==> config.mk <==
export PLATFORM = ihp-sg13g2
export DESIGN_NAME = ram_port_arbiter
export DESIGN_NICKNAME = d
export VERILOG_FILES = /design/src/rtl/ram_port_arbiter.sv
export SDC_FILE = /design/constraint.sdc
export NUM_CORES = 1
export LEC_CHECK = 0
export ABC_AREA = 1
export BUFFER_PORTS_ARGS = -buffer_cell sg13g2_buf_2
export CORE_MARGIN = 25
export CORE_UTILIZATION = 35
export DETAILED_ROUTE_END_ITERATION = 6
export GPL_TIMING_DRIVEN = 0
export HOLD_SLACK_MARGIN = 0.12
export PLACE_DENSITY = 0.61
export SYNTH_ARGS = -nofsm -noshare
export SYNTH_HDL_FRONTEND = slang
export SYNTH_SLANG_ARGS = --single-unit
export TNS_END_PERCENT = 20
==> constraint.sdc <==
create_clock -name clk -period 1.9 [get_ports clk]
set_input_delay 0.285 -clock clk [delete_from_list [all_inputs] [get_ports clk]]
set_output_delay 0.285 -clock clk [all_outputs]
set_load 0.05 [all_outputs]
==> src/rtl/ram_port_arbiter.sv <==
// Arbitrates one RAM block-command port between an image writer and an SD reader.
// Image normally wins; a waiting SD request is forced through after SD_MAX_SKIP image grants.
module ram_port_arbiter #(
  parameter int BLOCK_WORDS = 512,
  parameter int ADDR_W      = 21,
  parameter int SD_MAX_SKIP = 3
) (
  input  logic              clk,
  input  logic              rst_,
  input  logic              img_req,
  input  logic [ADDR_W-1:0] img_addr,
  output logic              img_grant,
  output logic              img_done,
  input  logic              sd_req,
  input  logic [ADDR_W-1:0] sd_addr,
  output logic              sd_grant,
  output logic              sd_done,
  output logic              ram_cmd_valid,
  input  logic              ram_cmd_ready,
  output logic              ram_cmd_write,
  output logic [ADDR_W-1:0] ram_cmd_addr,
  input  logic              ram_word_strobe,
  output logic              busy
);

  localparam int CNT_W = (BLOCK_WORDS > 1) ? $clog2(BLOCK_WORDS) : 1;
  localparam logic [CNT_W-1:0] LAST_WORD = CNT_W'(BLOCK_WORDS - 1);
  localparam logic [CNT_W-1:0] CNT_ONE   = CNT_W'(1);
  localparam logic [3:0]       SKIP_MAX  = 4'(SD_MAX_SKIP);

  typedef enum logic [1:0] {
    IDLE = 2'd0,
    CMD  = 2'd1,
    XFER = 2'd2,
    DONE = 2'd3
  } state_t;

  state_t            state_q, state_d;
  logic [3:0]        skip_q, skip_d;
  logic [CNT_W-1:0]  cnt_q, cnt_d;
  logic [ADDR_W-1:0] addr_q, addr_d;
  logic              write_q, write_d;
  logic              img_grant_q, img_grant_d;
  logic              sd_grant_q, sd_grant_d;
  logic              img_done_q, img_done_d;
  logic              sd_done_q, sd_done_d;
  logic              valid_q, valid_d;
  logic              busy_q, busy_d;
  logic              sd_wins_s;

  // Next-state, arbitration and next-output computation
  always_comb begin
    state_d   = state_q;
    skip_d    = skip_q;
    cnt_d     = cnt_q;
    addr_d    = addr_q;
    write_d   = write_q;
    sd_wins_s = 1'b0;
    case (state_q)
      IDLE: begin
        if (img_req || sd_req) begin
          sd_wins_s = sd_req && (!img_req || (skip_q == SKIP_MAX));
          write_d   = !sd_wins_s;
          addr_d    = sd_wins_s ? sd_addr : img_addr;
          state_d   = CMD;
          if (sd_wins_s) begin
            skip_d = 4'd0;
          end else if (sd_req && (skip_q < SKIP_MAX)) begin
            skip_d = skip_q + 4'd1;
          end else begin
            skip_d = skip_q;
          end
        end else begin
          state_d = IDLE;
        end
      end
      CMD: begin
        // ram_cmd_valid is always high here, so ready alone completes the handshake
        if (ram_cmd_ready) begin
          state_d = XFER;
          cnt_d   = '0;
        end else begin
          state_d = CMD;
        end
      end
      XFER: begin
        if (ram_word_strobe) begin
          if (cnt_q == LAST_WORD) begin
            state_d = DONE;
            cnt_d   = '0;
          end else begin
            cnt_d = cnt_q + CNT_ONE;
          end
        end else begin
          cnt_d = cnt_q;
        end
      end
      DONE: begin
        // Drop the latched command so the port reads all-zero while idle
        state_d = IDLE;
        addr_d  = '0;
        write_d = 1'b0;
      end
      default: begin
        state_d = IDLE;
      end
    endcase

    img_grant_d = ((state_d == CMD) || (state_d == XFER)) && write_d;
    sd_grant_d  = ((state_d == CMD) || (state_d == XFER)) && !write_d;
    img_done_d  = (state_d == DONE) && write_d;
    sd_done_d   = (state_d == DONE) && !write_d;
    valid_d     = (state_d == CMD);
    busy_d      = (state_d != IDLE);
  end

  // State and registered outputs
  always_ff @(posedge clk or negedge rst_) begin
    if (!rst_) begin
      state_q     <= IDLE;
      skip_q      <= 4'd0;
      cnt_q       <= '0;
      addr_q      <= '0;
      write_q     <= 1'b0;
      img_grant_q <= 1'b0;
      sd_grant_q  <= 1'b0;
      img_done_q  <= 1'b0;
      sd_done_q   <= 1'b0;
      valid_q     <= 1'b0;
      busy_q      <= 1'b0;
    end else begin
      state_q     <= state_d;
      skip_q      <= skip_d;
      cnt_q       <= cnt_d;
      addr_q      <= addr_d;
      write_q     <= write_d;
      img_grant_q <= img_grant_d;
      sd_grant_q  <= sd_grant_d;
      img_done_q  <= img_done_d;
      sd_done_q   <= sd_done_d;
      valid_q     <= valid_d;
      busy_q      <= busy_d;
    end
  end

  assign img_grant     = img_grant_q;
  assign sd_grant      = sd_grant_q;
  assign img_done      = img_done_q;
  assign sd_done       = sd_done_q;
  assign ram_cmd_valid = valid_q;
  assign ram_cmd_write = write_q;
  assign ram_cmd_addr  = addr_q;
  assign busy          = busy_q;

endmodule

==> results of run 1 <==
cell usage after synthesis:
cell type and count:
inv_2 3, a22oi_1 2, and3_2 1, nor3_2 2
nand2b_2 1, nor2_2 3, nand2_2 2, buf_1 2
o21ai_1 29, dfrbpq_1 43, nand2b_1 42, nor2b_1 3
a21oi_1 9, nand4_1 3, nand3_1 26, inv_1 39
buf_2 6, nand2_1 14, nor2_1 12
power by group through the flow:
stage          combinational (mW)  clock [mW]  sequential [mW]
2_1_floorplan               0.456           0             2.20
3_3_place_gp                 1.25           0             1.80
3_5_place_dp                 1.29           0             1.80
4_1_cts                      1.29       0.404             1.79
5_1_grt                      1.39       0.445             1.81
6_report                     1.27       0.391             1.79
flip-flops by register name, indices dropped and copies added, names as in the netlist, 2 cells and up:
signal        flops
cnt_q             9
ram_cmd_addr     21
skip_q            4
state_q           2
area by class of cell:
| cell class | instances | area [sq um] |
|---|---|---|
| multi-input combinational | 149 | 1350 |
| sequential | 43 | 2110 |
| clock buffer | 9 | 131 |
| inverter | 42 | 234 |
| timing repair buffer | 91 | 797 |
| buffer | 8 | 68.9 |
| clock inverter | 5 | 27.2 |
| fill | 662 | 5770 |
worst min-delay path by stage:
stage / from / to / cells after the start
finish: ram_cmd_ready / ram_cmd_valid / 2
global placement: skip_q[2] / skip_q[2] / 1
CTS: ram_cmd_ready / ram_cmd_valid / 2
floorplan: skip_q[3] / skip_q[3] / 1
detailed placement: skip_q[3] / skip_q[3] / 1
global route: ram_cmd_ready / ram_cmd_valid / 2
metrics by stage:
| stage | util, % | total power [mW] | instances |
|---|---|---|---|
| floorplan | - | 2.66 | 242 |
| global placement | 42.3 | 3.05 | 317 |
| detailed placement | 43.4 | 3.09 | 333 |
| CTS | 44.9 | 3.49 | 347 |
| global route | 44.9 | 3.65 | 347 |
| finish | 44.9 | 3.45 | 347 |
layer usage:
metal   track usage, %  up-vias  part of all wire, %  wire length (microns)
Metal1               -     1010                    -                      -
Metal2            11.6      808                   50                   4300
Metal3            8.78        9                   49                   4240
Metal4               0        0                 0.44                     38
Metal5               0        -                    0                      0
worst register-to-register path: stages (launching register included):
cell      delay [ns]
dfrbpq_1        0.21
nand2_1         0.06
a21oi_1         0.07
nand2_1         0.18
inv_2           0.09
buf_2           0.10
buf_1           0.18
nand2b_1        0.09
nand3_1         0.05
o21ai_1         0.06
cell families after synthesis:
group                  share of synthesized area, %
buffers and inverters                          8.07
flip-flops                                     56.1
AND/OR/NAND/NOR                                26.1
AO/OA/AOI/OAI                                  9.76
==> results.sh, run 1 <==
export IMPL_status="completed"
export IMPL_crit_type="register to register"
export IMPL_clk_pin_slew_worst_paths_ns=0.05
export IMPL_die_h_microns=154
export IMPL_ctsHoldBuffers=0
export IMPL_power_density_nw_per_um2=731
export IMPL_path_depth=9
export IMPL_start_util_pct=35.8
export IMPL_dieWidth_microns=154
export IMPL_final_cell_mix="buf_2, inv_1, dfrbpq_1"
export IMPL_ys_seq_area_share_pct=56.1
export IMPL_rows=27
export IMPL_numCtsBuffers=9
export IMPL_synth_area_top_cells="dfrbpq_1, nand2b_1, o21ai_1"
export IMPL_yosys_cell_types_count=19
export IMPL_critPathMaxStageDelay_ns=0.21
export IMPL_dr_pass1_iters=4
export IMPL_core_area_sq_um=10500
export IMPL_rsz0062_at_grt="no"
export IMPL_track_usage_pct=5.03
export IMPL_insertion_delay_ns=0.23
export IMPL_yosysTopAreaCell="dfrbpq_1"
export IMPL_hp_class="input port to register"
export IMPL_power_switching_mw=1.19
export IMPL_cts_resized=0
export IMPL_drive_above_1_share_pct=29.4
export IMPL_htreeDepth=3
export IMPL_syn_area_sq_um=3760
export IMPL_path_cells="nand2_1 -> a21oi_1 -> nand2_1 -> inv_2 -> buf_2 -> buf_1 -> nand2b_1 -> nand3_1 -> o21ai_1"
export IMPL_cts_tree="built"
export IMPL_final_common_cell="buf_2"
export IMPL_crit_fanout=8
export IMPL_io_buffers=75
export IMPL_syn_nets=290
export IMPL_r2r_end="ram_cmd_addr[6]"
export IMPL_worst_r2r_startpoint="skip_q[0]"
export IMPL_slowest_stage="dfrbpq_1"
export IMPL_drc_errors=0
export IMPL_fin_skew_ns=0.00415
export IMPL_num_vias=1827
export IMPL_p_clk_share_pct=11.3
export IMPL_die_area_sq_um=23600
export IMPL_grt_pass1_vias=1950
export IMPL_gpl_final_weighted_congestion=0.560
export IMPL_finalInstanceArea_sq_um=4710
export IMPL_p_int_mw=2.25
export IMPL_setup_slack_ns=0.700
export IMPL_rrSetupSlack_ns=0.70
export IMPL_placed_area_sq_um=4550
export IMPL_path_delay_family="simple AND/OR/NAND/NOR gates"
export IMPL_taps=0
export IMPL_wl_mm=8.58
export IMPL_viasPerCell=5.27
export IMPL_reg2regPathDepth=9
export IMPL_place_hpwl_mm=6.99
export IMPL_drtIter0Drc=54
export IMPL_ant_nets=0
export IMPL_avgSynthCellArea_sq_um=15.5
export IMPL_hold_viol=0
export IMPL_fin_crit_ns=1.20
export IMPL_grt_pass1_wl_mm=12.9
export IMPL_grt_max_degree=9
export IMPL_fmax_mhz=833
export IMPL_layout_nets=392
export IMPL_critPathLaunchType="register"
export IMPL_period_share_pct=63.2
export IMPL_yosys_warnings=1
export IMPL_drv_cap=0
export IMPL_combPwrFrac_pct=36.8
export IMPL_cts_setup_buffers=0
export IMPL_p_leak_nw=380
export IMPL_drv_fanout=0
export IMPL_top_level_ports=76
export IMPL_synth_seq_cells=43
export IMPL_area_delta_synth_final_pct=25.4
export IMPL_tightestPinTransition_ns=0.253
export IMPL_synthCells=242
export IMPL_p_seq_share_pct=51.9
export IMPL_cp_common_cell="nand2_1"
export IMPL_vdd_drop_max_v=0.00742
export IMPL_report_final_slew_viol_count=0
export IMPL_clock_root_buffer="buf_4"
export IMPL_antenna_found_initial=0
export IMPL_clockBufferDepth=2
export IMPL_cts_sinks=43
export IMPL_cp_arrival_ns=1.30
export IMPL_yosysTopAreaCellShare_pct=56.1
export IMPL_grt_overflow=0
export IMPL_switching_share_pct=34.7
export IMPL_setup_viol=0
export IMPL_crit_start="skip_q[0]"
export IMPL_critPathBufInv=3
export IMPL_post_place_ws_ns=0.601
export IMPL_slew_headroom_pct=89.9
export IMPL_setup_tns_ns=0
export IMPL_antenna_cells=0
export IMPL_cp_end_kind="register"
export IMPL_cp_required_ns=2.00
export IMPL_cp_endpoint="ram_cmd_addr[6]"
export IMPL_holdWs_ns=0.272
export IMPL_avgRoutedWirePerCell_microns=24.7
Power figures use the tool's default switching activity.
==> inputs of run 2 (changes only) <==
==> constraint.sdc (replaced) <==
create_clock -name clk -period 1.2 [get_ports clk]
set_input_delay 0.18 -clock clk [delete_from_list [all_inputs] [get_ports clk]]
set_output_delay 0.18 -clock clk [all_outputs]
set_load 0.05 [all_outputs]
==> run 2 against run 1 <==
- sequential cell count stayed put
- sequential share of layout area is 0.27 points lower
- sequential power increased by 59%
- via count grew 0.49%
- combinational power up 61%
- final cell count increased by 0.29%
- die area did not move
- critical path type unchanged
==> results.sh, run 2 (same netlist as run 1, synthesis figures left out) <==
export IMPL_report_final_slew_viol_count=0
export IMPL_die_area_sq_um=23600
export IMPL_drtIter0Drc=45
export IMPL_crit_fanout=8
export IMPL_die_h_microns=154
export IMPL_cts_tree="built"
export IMPL_cp_arrival_ns=1.18
export IMPL_tightestPinTransition_ns=0.259
export IMPL_drc_errors=0
export IMPL_core_area_sq_um=10500
export IMPL_wl_metal4_microns=15
export IMPL_ctsHoldBuffers=0
export IMPL_finalInstanceArea_sq_um=4740
export IMPL_total_power_mw=5.50
export IMPL_viasPerCell=5.28
export IMPL_rows=27
export IMPL_cp_common_cell="buf_2"
export IMPL_post_place_ws_ns=0.00592
export IMPL_num_vias=1836
export IMPL_htreeDepth=3
export IMPL_path_delay_family="buffers and inverters"
export IMPL_holdPathStages=2
export IMPL_start_util_pct=35.8
export IMPL_grt_max_degree=9
export IMPL_final_cells=348
export IMPL_grt_pass1_vias=1946
export IMPL_setup_slack_ns=0.124
export IMPL_utilization_pct=45.2
export IMPL_drive_above_1_share_pct=32.2
export IMPL_status="completed"
export IMPL_drv_cap=0
export IMPL_io_buffers=75
export IMPL_power_density_nw_per_um2=1160
export IMPL_place_hpwl_mm=6.99
export IMPL_clockBufferDepth=2
export IMPL_drv_fanout=0
export IMPL_wl_mm=8.64
export IMPL_cts_sinks=43
export IMPL_track_usage_pct=5.03
export IMPL_fmax_mhz=930
export IMPL_dr_pass1_iters=4
export IMPL_largest_reg_flops=21
export IMPL_fin_crit_ns=1.08
export IMPL_p_leak_nw=379
export IMPL_hp_class="input port to register"
export IMPL_dieWidth_microns=154
export IMPL_clock_root_buffer="buf_4"
export IMPL_setup_viol=0
export IMPL_placed_cells=333
export IMPL_area_delta_synth_final_pct=26.2
export IMPL_path_depth=9
export IMPL_fillerInstances=661
export IMPL_grt_pass1_wl_mm=12.9
export IMPL_gpl_final_weighted_congestion=0.560
export IMPL_vdd_drop_max_v=0.00820
export IMPL_insertion_delay_ns=0.23
export IMPL_slew_headroom_pct=89.7
export IMPL_numCtsBuffers=9
export IMPL_placed_area_sq_um=4550
export IMPL_antenna_found_initial=0
export IMPL_hold_viol=0
export IMPL_final_common_cell="buf_2"
export IMPL_cp_end_kind="register"
export IMPL_clk_pin_slew_worst_paths_ns=0.05
export IMPL_taps=0
export IMPL_critPathLaunchType="register"
export IMPL_grt_overflow=0
export IMPL_wl_metal2_mm=4.40
export IMPL_critPathBufInv=3
export IMPL_critPathMaxStageDelay_ns=0.21
export IMPL_period_share_pct=89.6
export IMPL_setup_tns_ns=0
export IMPL_avgRoutedWirePerCell_microns=24.8
export IMPL_ant_nets=0
export IMPL_antenna_cells=0
export IMPL_slowest_stage="dfrbpq_1"
export IMPL_final_cell_mix="buf_2, inv_1, dfrbpq_1"
export IMPL_path_cells="nand2_1 -> a21oi_1 -> nand2_2 -> inv_2 -> buf_2 -> buf_2 -> nand2b_1 -> nand3_1 -> o21ai_1"
export IMPL_reg2regPathDepth=9
export IMPL_crit_type="register to register"
export IMPL_layout_nets=393
export IMPL_holdWs_ns=0.170
export IMPL_fin_skew_ns=0.00414
export IMPL_top_level_ports=76
export IMPL_cp_required_ns=1.31
export IMPL_rsz0062_at_grt="no"
export IMPL_dr_wl_metal3_mm=4.23
## run 2: cell count changes in the layout (fill, tap and decap cells not counted)
cell / previous run / this run
buf_1: 18 / 11
nand2_2: 2 / 3
nor2_1: 12 / 11
buf_2: 81 / 89
nor2_2: 3 / 4
nand2_1: 14 / 13
## run 2: worst register-to-register path, stage delays in order (launching register included)
cell and delay [ns]:
dfrbpq_1 0.21, nand2_1 0.06, a21oi_1 0.09, nand2_2 0.12, inv_2 0.07, buf_2 0.10, buf_2 0.13, nand2b_1 0.07
nand3_1 0.04, o21ai_1 0.06
## run 2: area by class of cell
type	instances	area (sq um)	share of cell area [%]
Multi-Input combinational cell	149	1350	28.6
Inverter	42	234	4.94
Timing Repair Buffer	92	818	17.3
Sequential cell	43	2110	44.4
Clock buffer	9	131	2.76
Clock inverter	5	27.2	0.574
Buffer	8	68.9	1.45
## run 2: per-layer routing
metal | track usage (%) | part of all wire [%] | vias up
Metal1 | - | - | 1012
Metal2 | 11.7 | 51 | 817
Metal3 | 8.74 | 49 | 7
Metal4 | 0 | 0.17 | 0
Metal5 | 0 | 0 | -
## run 2: worst paths after layout
| check | end | start | slack [ns] |
|---|---|---|---|
| max in group asynchronous | img_done | rst_ | 0.28 |
| min in group asynchronous | ram_cmd_addr[16] | rst_ | 0.41 |
| worst max register to register | ram_cmd_addr[6] | skip_q[0] | 0.12 |
| worst min-delay path | ram_cmd_valid | ram_cmd_ready | 0.17 |
| worst max-delay path | ram_cmd_addr[6] | skip_q[0] | 0.12 |
| worst min register to register | skip_q[3] | skip_q[3] | 0.28 |
## run 2: where the power goes
part | switching, mW | internal, mW
Sequential | 0.162 | 2.67
Combinational | 1.42 | 0.629
Clock | 0.333 | 0.288
Total | 1.91 | 3.59
## run 2: timing repair
item,CTS,global route
resized for setup,3,7
setup buffers,0,1
endpoints found under the hold margin,0,0
pin swaps,0,1
endpoints found under the setup margin,3,16
==> inputs of run 3 (changes only) <==
--- a/config.mk
+++ b/config.mk
@@ -8,11 +8,12 @@
 export ABC_AREA = 1
 export BUFFER_PORTS_ARGS = -buffer_cell sg13g2_buf_2
 export CORE_MARGIN = 25
-export CORE_UTILIZATION = 35
+export CORE_UTILIZATION = 50
+export CTS_CLUSTER_DIAMETER = 40
 export DETAILED_ROUTE_END_ITERATION = 6
 export GPL_TIMING_DRIVEN = 0
 export HOLD_SLACK_MARGIN = 0.12
-export PLACE_DENSITY = 0.61
+export PLACE_DENSITY = 0.82
 export SYNTH_ARGS = -nofsm -noshare
 export SYNTH_HDL_FRONTEND = slang
 export SYNTH_SLANG_ARGS = --single-unit
==> constraint.sdc (replaced) <==
create_clock -name clk -period 1.2 [get_ports clk]
set_input_delay 0.18 -clock clk [delete_from_list [all_inputs] [get_ports clk]]
set_output_delay 0.18 -clock clk [all_outputs]
set_load 0.1 [all_outputs]
==> run 3 against run 2 <==
- routed wire length shrank 2.3%
- sequential power is essentially flat
- combinational power grew 35%
- worst setup slack lost 0.041 ns
- final cell count shrank 0.57%
- largest power group unchanged
- first-iteration DRC count grew to 3.1 times the previous value
- sequential share of layout area grew 0.19 points
- sequential cell count is the same
- via count shrank 0.44%
- design area shrank 0.42%
- count of clock-buffer cells in the layout is the same
- power grew 13%
==> results.sh, run 3 (same netlist as run 1, synthesis figures left out) <==
export IMPL_grt_pass1_vias=1877
export IMPL_gpl_final_weighted_congestion=0.529
export IMPL_cts_setup_buffers=0
export IMPL_die_h_microns=137
export IMPL_multi_input_area_sq_um=1350
export IMPL_critPathLaunchType="register"
export IMPL_track_usage_pct=6.22
export IMPL_dieWidth_microns=137
export IMPL_cts_sinks=43
export IMPL_placed_cells=332
export IMPL_worst_r2r_startpoint="skip_q[0]"
export IMPL_path_cells="nand2_1 -> a21oi_1 -> nand2_2 -> inv_2 -> buf_2 -> buf_2 -> nand2b_1 -> nand3_1 -> o21ai_1"
export IMPL_slew_headroom_pct=90.4
export IMPL_cp_end_kind="register"
export IMPL_grt_max_degree=9
export IMPL_critPathMaxStageDelay_ns=0.21
export IMPL_placed_area_sq_um=4550
export IMPL_r2r_end="ram_cmd_addr[20]"
export IMPL_cp_common_cell="buf_2"
export IMPL_setup_viol=0
export IMPL_period_share_pct=93.1
export IMPL_rsz0062_at_grt="no"
export IMPL_insertion_delay_ns=0.22
export IMPL_grt_pass1_wl_mm=12.5
export IMPL_holdPathStages=3
export IMPL_dr_wl_metal3_mm=3.95
export IMPL_path_delay_family="simple AND/OR/NAND/NOR gates"
export IMPL_drtIter0Drc=139
export IMPL_hold_viol=0
export IMPL_antenna_cells=0
export IMPL_finalInstanceArea_sq_um=4720
export IMPL_place_hpwl_mm=6.92
export IMPL_final_common_cell="buf_2"
export IMPL_top_level_ports=76
export IMPL_rrSetupSlack_ns=0.08
export IMPL_cts_tree="built"
export IMPL_critPathBufInv=3
export IMPL_drive_above_1_share_pct=31.5
export IMPL_report_final_slew_viol_count=0
export IMPL_fillerInstances=363
export IMPL_hp_class="input port to register"
export IMPL_crit_type="register to register"
export IMPL_rows=22
export IMPL_reg2regPathDepth=9
export IMPL_fmax_mhz=895
export IMPL_ctsHoldBuffers=0
export IMPL_taps=0
export IMPL_seq_area_sq_um=2110
export IMPL_antenna_found_initial=0
export IMPL_core_area_sq_um=7150
export IMPL_wl_metal2_mm=4.37
export IMPL_slowest_stage="dfrbpq_1"
export IMPL_wl_metal4_microns=122
export IMPL_drv_fanout=0
export IMPL_tightestPinTransition_ns=0.242
export IMPL_grt_overflow=0
export IMPL_largest_reg_flops=21
export IMPL_p_leak_nw=180
export IMPL_final_cell_mix="buf_2, inv_1, dfrbpq_1"
export IMPL_avgRoutedWirePerCell_microns=24.4
export IMPL_viasPerCell=5.28
export IMPL_cp_arrival_ns=1.22
export IMPL_status="completed"
export IMPL_area_delta_synth_final_pct=25.7
export IMPL_clock_root_buffer="buf_4"
export IMPL_numCtsBuffers=9
export IMPL_fin_crit_ns=1.12
export IMPL_vdd_drop_max_v=0.0115
export IMPL_ant_nets=0
export IMPL_layout_nets=391
export IMPL_power_density_nw_per_um2=1310
export IMPL_crit_fanout=8
export IMPL_hold_end="cnt_q[0]"
export IMPL_drv_cap=0
export IMPL_drc_errors=0
export IMPL_wl_mm=8.44
export IMPL_htreeDepth=3
export IMPL_clk_pin_slew_worst_paths_ns=0.05
export IMPL_dr_pass1_iters=4
export IMPL_fin_skew_ns=0.00474
export IMPL_num_vias=1828
export IMPL_total_power_mw=6.19
export IMPL_io_buffers=75
export IMPL_cp_required_ns=1.30
export IMPL_start_util_pct=52.6
export IMPL_hold_start="ram_word_strobe"
export IMPL_clockBufferDepth=2
export IMPL_die_area_sq_um=18700
export IMPL_final_cells=346
==> run 3: worst max path at each step <==
stage             startpoint          endpoint  slack (ns)  cells past startpoint
2_1_floorplan  ram_cmd_write          img_done        0.28                      4
3_3_place_gp         img_req   ram_cmd_addr[4]        0.17                      8
3_5_place_dp         img_req  ram_cmd_addr[20]       -0.04                      9
4_1_cts            skip_q[0]  ram_cmd_addr[20]        0.03                      9
5_1_grt            skip_q[0]  ram_cmd_addr[10]       0.002                      9
6_report           skip_q[0]  ram_cmd_addr[20]        0.08                      9
==> run 3: cell type report <==
cell class | count | area share [%]
Timing Repair Buffer | 90 | 16.9
Buffer | 8 | 1.46
Clock buffer | 9 | 2.77
Clock inverter | 5 | 0.577
Sequential cell | 43 | 44.6
Inverter | 42 | 4.96
Multi-Input combinational cell | 149 | 28.7
==> run 3: worst reg2reg max path: stages (launching register included) <==
cell and delay, ns:
dfrbpq_1 0.21, nand2_1 0.06, a21oi_1 0.09, nand2_2 0.12, inv_2 0.07, buf_2 0.11, buf_2 0.13, nand2b_1 0.09
nand3_1 0.05, o21ai_1 0.06
==> run 3: power by group <==
group	internal (mW)	switching [mW]
logic	0.614	2.13
clock network	0.288	0.321
registers	2.67	0.162
total	3.58	2.61
==> run 3: routing by layer <==
metal / global-route usage [%] / part of all wire, % / vias to the layer above
Metal5: 0 / 0 / -
Metal4: 0.126 / 1.4 / 0
Metal3: 10.3 / 47 / 29
Metal1: - / - / 1004
Metal2: 15.1 / 52 / 795
==> run 3: through the flow <==
step	hold slack [ns]	utilization, %	setup slack [ns]	TNS [ns]
2_1_floorplan	0.258	-	0.276	0
5_1_grt	0.192	66.0	0.00161	0
3_3_place_gp	0.266	62.1	0.168	0
3_5_place_dp	0.269	63.6	-0.0398	-0.120
4_1_cts	0.178	65.9	0.0252	0
6_report	0.187	66.0	0.0832	0
==> run 3: timing repair <==
action	CTS	global route
resized for setup	1	6
endpoints found under the setup margin	12	17
cloned	0	0
